--- src/rtl/multicycle_ctrl.sv ---
// Multi-cycle control unit for a shared-ALU, shared-memory MIPS datapath.
// Walks FETCH/DECODE/EXE/MEM/WB per instruction and counts retired instructions.
module multicycle_ctrl #(
   parameter int CNT_W = 32
) (
   input  logic             clk,
   input  logic             reset,
   input  logic [31:0]      instr,
   input  logic             zero,
   input  logic             im_ready,
   input  logic             dm_ready,
   output logic             PCWr,
   output logic [1:0]       NPCop,
   output logic             IRWr,
   output logic [2:0]       ALUop,
   output logic             ALUmux,
   output logic             EXTop,
   output logic [1:0]       A3mux,
   output logic [1:0]       REGmux,
   output logic             RegWrite,
   output logic             MemRead,
   output logic             MemWrite,
   output logic [2:0]       state,
   output logic             retire,
   output logic [CNT_W-1:0] instr_cnt
);

   typedef enum logic [2:0] {
      S_FETCH  = 3'd0,
      S_DECODE = 3'd1,
      S_EXE    = 3'd2,
      S_MEM    = 3'd3,
      S_WB     = 3'd4
   } state_t;

   state_t           state_q, state_d;
   logic [CNT_W-1:0] cnt_q, cnt_d;

   logic [5:0] op, funct;
   logic       is_r, is_addu, is_subu, is_jr, is_jalr;
   logic       is_addi, is_ori, is_lui, is_lw, is_sw, is_beq, is_j, is_jal;
   logic       goes_exe;
   logic       unused_instr_bits;

   assign op    = instr[31:26];
   assign funct = instr[5:0];
   assign unused_instr_bits = ^instr[25:6];

   assign is_r    = (op == 6'b000000);
   assign is_addu = is_r && (funct == 6'b100001);
   assign is_subu = is_r && (funct == 6'b100011);
   assign is_jr   = is_r && (funct == 6'b001000);
   assign is_jalr = is_r && (funct == 6'b001001);
   assign is_addi = (op == 6'b001000);
   assign is_ori  = (op == 6'b001101);
   assign is_lui  = (op == 6'b001111);
   assign is_lw   = (op == 6'b100011);
   assign is_sw   = (op == 6'b101011);
   assign is_beq  = (op == 6'b000100);
   assign is_j    = (op == 6'b000010);
   assign is_jal  = (op == 6'b000011);

   // Everything not listed here (and not a jump) retires as a nop in DECODE.
   assign goes_exe = is_addu | is_subu | is_addi | is_ori | is_lui |
                     is_lw | is_sw | is_beq;

   always_comb begin
      state_d  = state_q;
      PCWr     = 1'b0;
      NPCop    = 2'b00;
      IRWr     = 1'b0;
      ALUop    = 3'b000;
      ALUmux   = 1'b0;
      EXTop    = 1'b0;
      A3mux    = 2'b00;
      REGmux   = 2'b00;
      RegWrite = 1'b0;
      MemRead  = 1'b0;
      MemWrite = 1'b0;
      retire   = 1'b0;

      case (state_q)
         S_FETCH: begin
            if (im_ready) begin
               IRWr    = 1'b1;
               PCWr    = 1'b1;
               state_d = S_DECODE;
            end
         end
         S_DECODE: begin
            if (is_j || is_jr) begin
               PCWr    = 1'b1;
               NPCop   = is_j ? 2'b10 : 2'b11;
               retire  = 1'b1;
               state_d = S_FETCH;
            end else if (is_jal || is_jalr) begin
               state_d = S_WB;
            end else if (goes_exe) begin
               state_d = S_EXE;
            end else begin
               retire  = 1'b1;
               state_d = S_FETCH;
            end
         end
         S_EXE: begin
            if (is_subu || is_beq) ALUop = 3'b001;
            else if (is_ori)       ALUop = 3'b010;
            else if (is_lui)       ALUop = 3'b100;
            ALUmux = is_ori | is_lui | is_addi | is_lw | is_sw;
            EXTop  = is_addi | is_lw | is_sw | is_beq;
            if (is_beq) begin
               PCWr    = zero;
               NPCop   = 2'b01;
               retire  = 1'b1;
               state_d = S_FETCH;
            end else if (is_lw || is_sw) begin
               state_d = S_MEM;
            end else begin
               state_d = S_WB;
            end
         end
         S_MEM: begin
            // Strobe stays asserted through the ready cycle so each access is one request.
            MemRead  = is_lw;
            MemWrite = is_sw;
            if (!(is_lw || is_sw)) begin
               state_d = S_FETCH;
            end else if (dm_ready) begin
               retire  = is_sw;
               state_d = is_lw ? S_WB : S_FETCH;
            end
         end
         S_WB: begin
            RegWrite = 1'b1;
            retire   = 1'b1;
            state_d  = S_FETCH;
            if (is_jal || is_jalr) begin
               A3mux  = is_jal ? 2'b10 : 2'b00;
               REGmux = 2'b10;
               PCWr   = 1'b1;
               NPCop  = is_jal ? 2'b10 : 2'b11;
            end else if (is_lw) begin
               A3mux  = 2'b01;
               REGmux = 2'b01;
            end else if (is_ori || is_lui || is_addi) begin
               A3mux  = 2'b01;
            end
         end
         default: state_d = S_FETCH;
      endcase

      // Strobes are suppressed combinationally so an asserted reset kills them at once.
      if (!reset) begin
         PCWr     = 1'b0;
         NPCop    = 2'b00;
         IRWr     = 1'b0;
         ALUop    = 3'b000;
         ALUmux   = 1'b0;
         EXTop    = 1'b0;
         A3mux    = 2'b00;
         REGmux   = 2'b00;
         RegWrite = 1'b0;
         MemRead  = 1'b0;
         MemWrite = 1'b0;
         retire   = 1'b0;
      end

      cnt_d = retire ? cnt_q + CNT_W'(1) : cnt_q;
   end

   always_ff @(posedge clk or negedge reset) begin
      if (!reset) begin
         state_q <= S_FETCH;
         cnt_q   <= '0;
      end else begin
         state_q <= state_d;
         cnt_q   <= cnt_d;
      end
   end

   assign state     = state_q;
   assign instr_cnt = cnt_q;

endmodule

--- config.mk ---
export PLATFORM = asap7
export DESIGN_NAME = multicycle_ctrl
export DESIGN_NICKNAME = d
export VERILOG_FILES = /design/src/rtl/multicycle_ctrl.sv
export SDC_FILE = /design/constraint.sdc
export NUM_CORES = 1
export LEC_CHECK = 0
export BUFFER_PORTS_ARGS = -buffer_cell BUFx2_ASAP7_75t_R
export CORE_MARGIN = 1
export CORE_UTILIZATION = 52
export CORNER = TC
export DETAILED_ROUTE_END_ITERATION = 8
export PLACE_DENSITY = 0.82
export SLEW_MARGIN = 20
export SYNTH_ARGS = -nofsm -noshare
export SYNTH_HDL_FRONTEND = slang
export SYNTH_SLANG_ARGS = --single-unit
--- constraint.sdc ---
# times in ps, capacitances in fF
create_clock -name clk -period 441 [get_ports clk]
set_clock_uncertainty 10 [all_clocks]
set_input_delay 0 -clock clk [delete_from_list [all_inputs] [get_ports clk]]
set_output_delay 0 -clock clk [all_outputs]
set_load 1 [all_outputs]
* Word level (Yosys, flattened, before mapping)
Index checks and enable logic that the tools add are counted.
Operators by class: equal/unequal tests 18, reductions and logical operators 13, muxes and demuxes 58, $add $sub $neg 1, bitwise logic cells 14
Operator list (count):
- 2-to-1 mux 3 bit | 13
- adder 32 x 1 -> 32 bit (second input constant) | 1
- equality test 6 x 4 -> 1 bit (second input constant) | 5
- 2-to-1 mux 1 bit | 30
- equality test 6 bit (second input constant) | 4
- 2-to-1 mux 2 bit | 11
- bitwise OR 1 bit | 14
- equality test 6 x 2 -> 1 bit (second input constant) | 2
- case mux 3 bit (4 select lines) | 1
- case mux 1 bit (4 select lines) | 2
- equality test 3 x 2 -> 1 bit (second input constant) | 2
- equality test 6 x 3 -> 1 bit (second input constant) | 1
- logical NOT 6 bit | 1
- logical OR 1 bit | 6
- case mux 2 bit (3 select lines) | 1
- logical AND 1 bit | 4
- equality test 3 x 1 -> 1 bit (second input constant) | 1
- equality test 3 bit (second input constant) | 1
- logical NOT 3 bit | 1
- inequality test 3 bit (second input constant) | 1
- inequality test 2 bit (second input constant) | 1
- AND reduction 2 bit | 1
Storage, ports and cells: word-level logic and storage cells 106, bits in registers 35

* Longest topological paths before layout
Gate-level depths: netlist (run 1).
word-level depth 14, gate-level depth with buffers 8, mapped depth without buffers 8

* Worst setup path after synthesis (run 1)
No wires, ideal clock.
kind register to register, from reg cnt_q[2] (netlist: instr_cnt[2]), to reg cnt_q[31] (netlist: instr_cnt[31]), arrival 335.7 ps, path slack 70.6 ps, library setup time 24.6 ps, stages on the path, launching flop included 8, cells stage by stage DFFASRHQNx1 > OR5x1 > OR4x1 > OR3x2 > NOR3x2 > NAND2x2 > OR5x1 > XNOR2x1
Between the ends: longest elaborated chain between the ends 1
RTL lines:
- start, declared | RTL line 37 | logic [CNT_W-1:0] cnt_q, cnt_d;
- start signal, assigned | RTL line 177 | cnt_q <= cnt_d;
- adder 32 x 1 -> 32 bit | RTL line 168 | cnt_d = retire ? cnt_q + CNT_W'(1) : cnt_q;
Every way passes these cells. A chain may end at the register's enable or synchronous reset.

* Worst setup path in the final report (run 1)
from reg cnt_q[2] (netlist: instr_cnt[2]), to reg cnt_q[24] (netlist: instr_cnt[24])
Same word-level chain as after synthesis.

==> results of run 1 <==
[metrics by stage]
step	total power [mW]	std cells	hold slack (ps)	area (µm²)	worst slack, ps
3_5_place_dp	0.2225	401	34.34	41.04	50.37
4_1_cts	0.2772	415	1.075	42.21	46.51
2_1_floorplan	0.1921	278	-31.16	34.61	70.65
3_3_place_gp	0.2211	401	34.36	41.04	53.01
6_report	0.2774	415	1.596	42.21	45.43
5_1_grt	0.2876	415	0.7502	42.21	34.33
[layout make-up]
type / instances / area, µm²
Fill cell: 334 / 19.95
Multi-Input combinational cell: 157 / 17.42
Sequential cell: 35 / 13.27
Timing Repair Buffer: 75 / 5.482
Inverter: 47 / 2.085
Tap cell: 58 / 1.691
Tie cell: 35 / 1.531
Clock buffer: 6 / 0.5395
Clock inverter: 2 / 0.1895
[cells by family (layout without fill, tap and decap cells)]
| group | count (synthesis) | after routing |
|---|---|---|
| simple gates | 102 | 102 |
| compound gates | 24 | 24 |
| buf+inv | 51 | 130 |
| other cells | 1 | 35 |
| xor+xnor | 31 | 31 |
| flops | 35 | 35 |
[where the power goes]
| group | internal (mW) | switching, mW | total [mW] |
|---|---|---|---|
| clock network | 0.0217 | 0.0344 | 0.0561 |
| logic | 0.0581 | 0.0595 | 0.118 |
| registers | 0.0849 | 0.0186 | 0.104 |
[critical path, cell delays in order (launching register included)]
cell and delay (ps):
DFFASRHQNx1 80, OR5x1 71, OR4x1 57, OR3x2 54
NOR3x2 23, INVx1 16, OR3x1 36, XNOR2x2 31
[placed cells by master (no fill, tap or decap), types with 8 or more instances in the layout]
master / instances
OR4x1: 10
AND2x2: 14
BUFx2: 79
OR5x1: 8
NOR2x1: 11
DFFASRHQNx1: 35
XNOR2x2: 27
OR3x1: 12
AND4x1: 11
TIEHIx1: 35
AO21x1: 12
INVx1: 45
AND3x1: 21
[state kept, by name, indices dropped and copies added, names as in the netlist]
signal	count
instr_cnt	32
state	3
[path summary, 6_finish.rpt]
path | endpoint | slack, ps | depth (start not counted)
min reg2reg | instr_cnt[31] | 54 | 2
max | instr_cnt[24] | 45 | 7
max in group asynchronous | instr_cnt[4] | 380 | 4
max reg2reg | instr_cnt[24] | 45 | 7
min | instr_cnt[16] | 2 | 4
min in group clk | state[0] | 3 | 6
[what timing repair did]
action | CTS | global route
endpoints found under the setup margin | 0 | 0
hold buffers | 6 | 0
hold endpoints to repair | 38 | 0
[routing by layer]
layer / vias up / track usage / routed length, µm
M1: 1011 / - / -
M2: 1431 / 0.1680 / 216
M3: 177 / 0.1819 / 351
M4: 43 / 0.02671 / 65
M5: 0 / 0.03513 / 39
M6: 0 / 0 / 0
M7: - / 0 / 0
==> impl_metrics.ini, run 1 <==
[outcome]
run_status = complete, no violations

[critical_path]
crit_path_end_kind = flip-flop
r2r-start = instr_cnt[2]
path_max_fanout = 6
cp-startpoint = instr_cnt[2]
critPathKind = reg2reg
worstPathArrival_ps = 422
worstPathRequired_ps = 468
start_kind = flip-flop

[floorplan]
die_x_um = 9.981
die_area_um2 = 99.62
coreArea_um2 = 62.15
die_h_um = 9.981
start_util = 0.5330
rows = 29
ios = 89

[clock_tree]
cts_resized = 0
clk_pin_slew_ps = 37
cts_made_buffers = 5
cts_sinks = 35
clk_latency_ps = 54
cts_max_level = 2
cts-root-buf = BUFx2
post-cts-setup-buffers = 0
cts_tree = done
cts_buffer_depth = 2

[logic_synthesis]
synth.most_common_cell = INVx1
ys.flop_type = DFFASRHQNx1
synth_fa_ha_area_frac = 0
synth_cell_type_count = 29
seq_area_frac_synth = 0.4005
synth_xor_xnor_area_share = 0.1510
syn_inst = 244
ys_ff_latch = 35
async_reset_ff_frac = 1.000
synth_comb_area_leader = simple AND/OR/NAND/NOR gates
yosys-top-cells-count = 45 x INVx1, 35 x DFFASRHQNx1, 27 x XNOR2x2
ys_warn_count = 1
avgSynthCellArea_um2 = 0.1358
synth.largest_area_cell = DFFASRHQNx1
netlist_area_um2 = 33.13
ys_top_cells_by_area = DFFASRHQNx1 40%, XNOR2x2 13%, INVx1 5.9%
synth_compound_area_frac = 0.07570
synth-simple-area-share = 0.2993
yosys.area.top_type_share = 0.4005

[timing]
rsz0062_at_grt = no
hold_viol_final = 0
max_freq_mhz = 2528
post-route-period-util = 0.8970
slew_headroom = 0.5660
setup_viol = 0
drv_slew = 0
tns_ps = 0
fin_crit_ps = 395.6
worst_slew_pin_slew_ps = 138.9

[drt]
via_per_inst = 6.414
vias = 2662
finalWirelength_um = 673
wl_per_cell_um = 1.622
firstDrtPassIters = 2
drc_errors = 0
dr.first_iter.drc_count = 54
ant_nets = 0

[global_routing]
track_usage = 0.08472
overflow = 0
grt_max_degree = 50
first_global_vias = 2540
grt_pass1_wl_um = 1100

[final_layout]
area_delta_synth_final_pct = 27.42
post-route-util = 0.6791
nets = 393
n_antenna_cell = 0
drive_above_1_share = 0.3894

[placement]
port_buffers = 68
gp_congestion = 0.5582
hpwlAfterDp_um = 523.5

[power_and_ir_drop]
p_leak_nw = 34.29
p_per_area_nw_per_um2 = 6571
ir_worst_vdd_v = 0.001835

[flow_run]
drv_cap = 0

[hold_path]
hp-class = in2async
Note: power is estimated with default switching activity, not from simulation.
==> run 2, diff against run 1 <==
--- a/config.mk
+++ b/config.mk
@@ -7,10 +7,10 @@
 export LEC_CHECK = 0
 export BUFFER_PORTS_ARGS = -buffer_cell BUFx2_ASAP7_75t_R
 export CORE_MARGIN = 1
-export CORE_UTILIZATION = 52
+export CORE_UTILIZATION = 30
 export CORNER = TC
+export CTS_CLUSTER_SIZE = 30
 export DETAILED_ROUTE_END_ITERATION = 8
-export PLACE_DENSITY = 0.82
 export SLEW_MARGIN = 20
 export SYNTH_ARGS = -nofsm -noshare
 export SYNTH_HDL_FRONTEND = slang
==> run 2 against run 1 <==
Compared with the run above:
- first-iteration DRC count down 46%
- setup slack better by 1.5 ps
- non-clock buffer count unchanged
- die area up 57%
- critical path depth unchanged
- sequential power about the same
- flip-flop and latch count unchanged
- routed wire length up 6.4%
- design area up 1.4%
- cell count up 4.3%
- clock-buffer cell count up 2
- clock power up 5.7%
- critical path type unchanged
==> impl_metrics.ini, run 2 (same netlist as run 1, synthesis figures left out) <==
[timing]
tns_ps = 0
rsz0062_at_grt = no
setup_viol = 0
slew_headroom = 0.5247
fin_crit_ps = 394.1
hold_viol_final = 0
max_freq_mhz = 2537
worst_slew_pin_slew_ps = 152.1
drv_slew = 0
post-route-period-util = 0.8937

[final_layout]
nets = 393
layout_commonest_cell = BUFx2
largest_reg_flops = 32
drive_above_1_share = 0.3894
n_antenna_cell = 0
area_delta_synth_final_pct = 29.18
layout_common_cells = 80 x BUFx2, 45 x INVx1, 35 x DFFASRHQNx1, 35 x TIEHIx1, 27 x XNOR2x2

[power_and_ir_drop]
finalPower_mw = 0.2814
pwr-share-seq = 0.368
p_leak_nw = 34.36
power.net_switching_mw = 0.1093
p_clk_frac = 0.211
p_int_mw = 0.1720
p_sw_frac = 0.3886
p_comb_frac = 0.421
ir_worst_vdd_v = 0.001628
p_per_area_nw_per_um2 = 6575

[flow_run]
drv_cap = 0

[critical_path]
start_kind = flip-flop
worstPathArrival_ps = 418
crit_path_end_kind = flip-flop
r2r_slack_ps = 47
r2r-start = instr_cnt[2]
r2r-end = instr_cnt[31]
critPathKind = reg2reg
worstPathRequired_ps = 465
ff2ff_path_depth = 7
path_max_fanout = 6

[clock_tree]
clk_latency_ps = 52
clk_pin_slew_ps = 31
cts_resized = 0
cts_made_buffers = 5
cts_sinks = 35
post-cts-setup-buffers = 0
cts_tree = done
cts_max_level = 2
cts_buffer_depth = 2
cts-root-buf = BUFx2

[floorplan]
die_h_um = 12.51
rows = 38
coreArea_um2 = 107.5
die_area_um2 = 156.5
start_util = 0.3082
ios = 89
die_x_um = 12.51

[global_routing]
track_usage = 0.05738
grt_max_degree = 49
grt_pass1_wl_um = 1169
overflow = 0
first_global_vias = 2457

[drt]
wl_per_cell_um = 1.654
vias = 2601
finalWirelength_um = 716
wl_m4_um = 75
dr.first_iter.drc_count = 29
wl_m2_um = 270
firstDrtPassIters = 3
via_per_inst = 6.007
ant_nets = 0
drc_errors = 0
wl_m3_um = 339

[outcome]
run_status = complete, no violations

[placement]
hpwlAfterDp_um = 561.5
gp_congestion = 0.5256
port_buffers = 68

[hold_path]
hp-class = in2async
run 2: cell count changes in the layout (fill, tap and decap cells not counted), sizes merged:
| cell | previous run | this run |
|---|---|---|
| INV | 49 | 47 |
| BUF | 81 | 83 |
run 2: repair_timing:
item | 4_1_cts | 5_1_grt
setup endpoints to repair | 0 | 0
endpoints found under the hold margin | 38 | 0
hold buffers | 6 | 0
run 2: how the worst max path moves through the flow:
stage | to | startpoint | cells past startpoint
final | instr_cnt[31] | instr_cnt[2] | 7
after global routing | instr_cnt[31] | instr_cnt[2] | 7
after CTS | instr_cnt[31] | instr_cnt[2] | 7
after detailed placement | instr_cnt[31] | instr_cnt[2] | 7
after global placement | instr_cnt[31] | instr_cnt[2] | 7
after floorplan | instr_cnt[31] | instr_cnt[2] | 7
run 2: metrics by stage:
stage	hold slack [ps]	std cells	setup WS (ps)	utilization	area, µm²
after floorplan	-31.16	278	70.65	-	34.61
after global placement	34.22	419	50.61	0.3867	41.57
after detailed placement	34.49	419	46.39	0.3867	41.57
after CTS	4.191	433	44.18	0.3981	42.79
after global routing	1.765	433	31.10	0.3981	42.79
final	2.985	433	46.90	0.3981	42.79
run 2: final cells by class:
type	instances	area, µm²
tie	35	1.531
timing repair buffer	75	5.482
fill	585	64.69
inverter	47	2.085
sequential	35	13.27
multi-input combinational	157	17.42
clock buffer	8	0.7873
tap	76	2.216
run 2: routing by layer:
layer	up-vias	share of wire	GRT usage
M1	1010	-	-
M2	1414	0.38	0.1306
M3	140	0.47	0.1095
M4	37	0.10	0.02500
M5	0	0.043	0.01696
M6	0	0	0
M7	-	0	0
run 2: worst max-delay path: stages, from the launching register on:
cell         delay, ps
DFFASRHQNx1         79
OR5x1               70
OR4x1               57
OR3x2               54
NOR3x2              23
NAND2x2             14
OR5x1               53
XNOR2x1             14
run 2: power by group through the flow:
stage | registers, mW | clock network [mW] | logic [mW]
floorplan | 0.101 | 0 | 0.0910
finish | 0.104 | 0.0593 | 0.118
global route | 0.105 | 0.0630 | 0.125
detailed placement | 0.106 | 0 | 0.118
global placement | 0.106 | 0 | 0.118
CTS | 0.104 | 0.0608 | 0.120
==> run 3, diff against run 2 <==
--- a/config.mk
+++ b/config.mk
@@ -6,6 +6,7 @@
 export NUM_CORES = 1
 export LEC_CHECK = 0
 export BUFFER_PORTS_ARGS = -buffer_cell BUFx2_ASAP7_75t_R
+export CORE_ASPECT_RATIO = 0.9
 export CORE_MARGIN = 1
 export CORE_UTILIZATION = 30
 export CORNER = TC
==> run 3 against run 2 <==
Compared with the run above:
- clock-buffer cell count down 1
- sequential share of layout area about the same
- global-route usage about the same
- die area hardly changed
- worst hold slack gained 1.4 ps
- first-iteration DRC count up 86%
- design area is 0.14% higher
- total power increased by 3.3%
- largest cell class unchanged
- non-clock buffer count rose by 1
- via count increased by 1.0%
- critical path depth did not move
==> impl_metrics.ini, run 3 (same netlist as run 1, synthesis figures left out) <==
[critical_path]
crit_path_end_kind = flip-flop
crit_cells = 7
crit_path_cell_trace = OR5x1 > OR4x1 > OR3x2 > NOR3x2 > NAND2x2 > OR5x1 > XNOR2x1
critPathKind = reg2reg
crit_family = simple AND/OR/NAND/NOR gates
path_buf_inv = 0
critPathSlowestCell = DFFASRHQNx1
worstPathArrival_ps = 420
path_max_fanout = 6
cpMostUsedCell = OR5x1
start_kind = flip-flop
worstPathRequired_ps = 468
ff2ff_path_depth = 7
worst_path_largest_cell_delay_ps = 77

[placement]
dpl-instance-area_um2 = 41.54
gp_congestion = 0.5054
hpwlAfterDp_um = 565.8
dp_slack_ps = 49.13
port_buffers = 68
dp.cells = 416

[timing]
fin_hold_ws_ps = 4.355
worst_slew_pin_slew_ps = 139.4
setup_viol = 0
rsz0062_at_grt = no
tns_ps = 0
fin_crit_ps = 393.5
drv_slew = 0
slew_headroom = 0.5643
max_freq_mhz = 2541
layout_setup_ws_ps = 47.52
hold_viol_final = 0
post-route-period-util = 0.8922

[clock_tree]
cts-root-buf = BUFx4
cts_made_buffers = 5
cts_resized = 0
cts_buffer_depth = 2
cts_sinks = 35
cts_max_level = 2
clk_pin_slew_ps = 23
clk_latency_ps = 56
cts_hold_buf = 6
post-cts-setup-buffers = 0
cts_tree = done

[global_routing]
grt_pass1_wl_um = 1149
track_usage = 0.05697
first_global_vias = 2515
overflow = 0
grt_max_degree = 50

[drt]
wl_m3_um = 323
via_per_inst = 6.109
firstDrtPassIters = 2
top_layer_used = M5
wl_m2_um = 285
vias = 2627
drc_errors = 0
ant_nets = 0
finalWirelength_um = 715
dr.first_iter.drc_count = 54
wl_per_cell_um = 1.663
wl_m4_um = 55

[floorplan]
ios = 89
die_x_um = 13.08
start_util = 0.3094
rows = 36
die_h_um = 11.97
die_area_um2 = 156.5
coreArea_um2 = 107.1

[final_layout]
fin_cells = 430
nets = 394
drive_above_1_share = 0.3911
layout_common_cells = 75 x BUFx2, 45 x INVx1, 35 x DFFASRHQNx1, 35 x TIEHIx1, 27 x XNOR2x2
stdcell_area_um2 = 42.85
area_delta_synth_final_pct = 29.36
layout_commonest_cell = BUFx2
largest_reg_flops = 32
n_antenna_cell = 0

[power_and_ir_drop]
power.net_switching_mw = 0.1122
ir_worst_vdd_v = 0.003164
p_int_mw = 0.1783
pwr-share-seq = 0.350
p_clk_frac = 0.227
p_comb_frac = 0.423
p_sw_frac = 0.3862
p_per_area_nw_per_um2 = 6781
p_leak_nw = 34.66

[flow_run]
drv_cap = 0

[hold_path]
hp-class = in2async

[outcome]
run_status = complete, no violations
run 3: cell types whose count changed in the layout (fill, tap and decap cells not counted), sizes merged:
cell	before	now
INV	47	48
run 3: worst paths after layout:
| check | from | end | slack, ps |
|---|---|---|---|
| min in group clk | im_ready | state[0] | 9 |
| max | instr_cnt[2] | instr_cnt[31] | 48 |
| min reg2reg | instr_cnt[31] | instr_cnt[31] | 55 |
| min | reset | instr_cnt[10] | 4 |
| max reg2reg | instr_cnt[2] | instr_cnt[31] | 48 |
| max in group asynchronous | reset | instr_cnt[21] | 382 |
run 3: power by group through the flow:
stage / combinational [mW] / clock, mW / sequential (mW)
2_1_floorplan: 0.0910 / 0 / 0.101
3_3_place_gp: 0.122 / 0 / 0.104
3_5_place_dp: 0.122 / 0 / 0.104
4_1_cts: 0.124 / 0.0676 / 0.102
5_1_grt: 0.131 / 0.0697 / 0.103
6_report: 0.123 / 0.0659 / 0.102
run 3: through the flow:
stage,util,power (mW)
2_1_floorplan,-,0.1921
3_3_place_gp,0.3879,0.2256
4_1_cts,0.4002,0.2930
5_1_grt,0.4002,0.3037
3_5_place_dp,0.3879,0.2264
6_report,0.4002,0.2906
run 3: cell type report:
class	instances	area, µm²
clock buffer	7	0.7873
clock inverter	1	0.08748
fill	538	64.22
inverter	47	2.085
multi-input combinational	157	17.42
sequential	35	13.27
tap	72	2.100
tie	35	1.531
timing repair buffer	76	5.570
run 3: worst register-to-register path: cells and delay by family, from the launching register on:
family                    cells  stage delay, ps
and+or+nand+nor               6             274
DFF                           1              77
xor gates and xnor gates      1              15
run 3: routing by layer:
| metal | vias to the layer above | GRT usage |
|---|---|---|
| M7 | - | 0 |
| M3 | 145 | 0.1072 |
| M5 | 0 | 0.02255 |
| M4 | 50 | 0.01819 |
| M2 | 1421 | 0.1324 |
| M1 | 1011 | - |
| M6 | 0 | 0 |
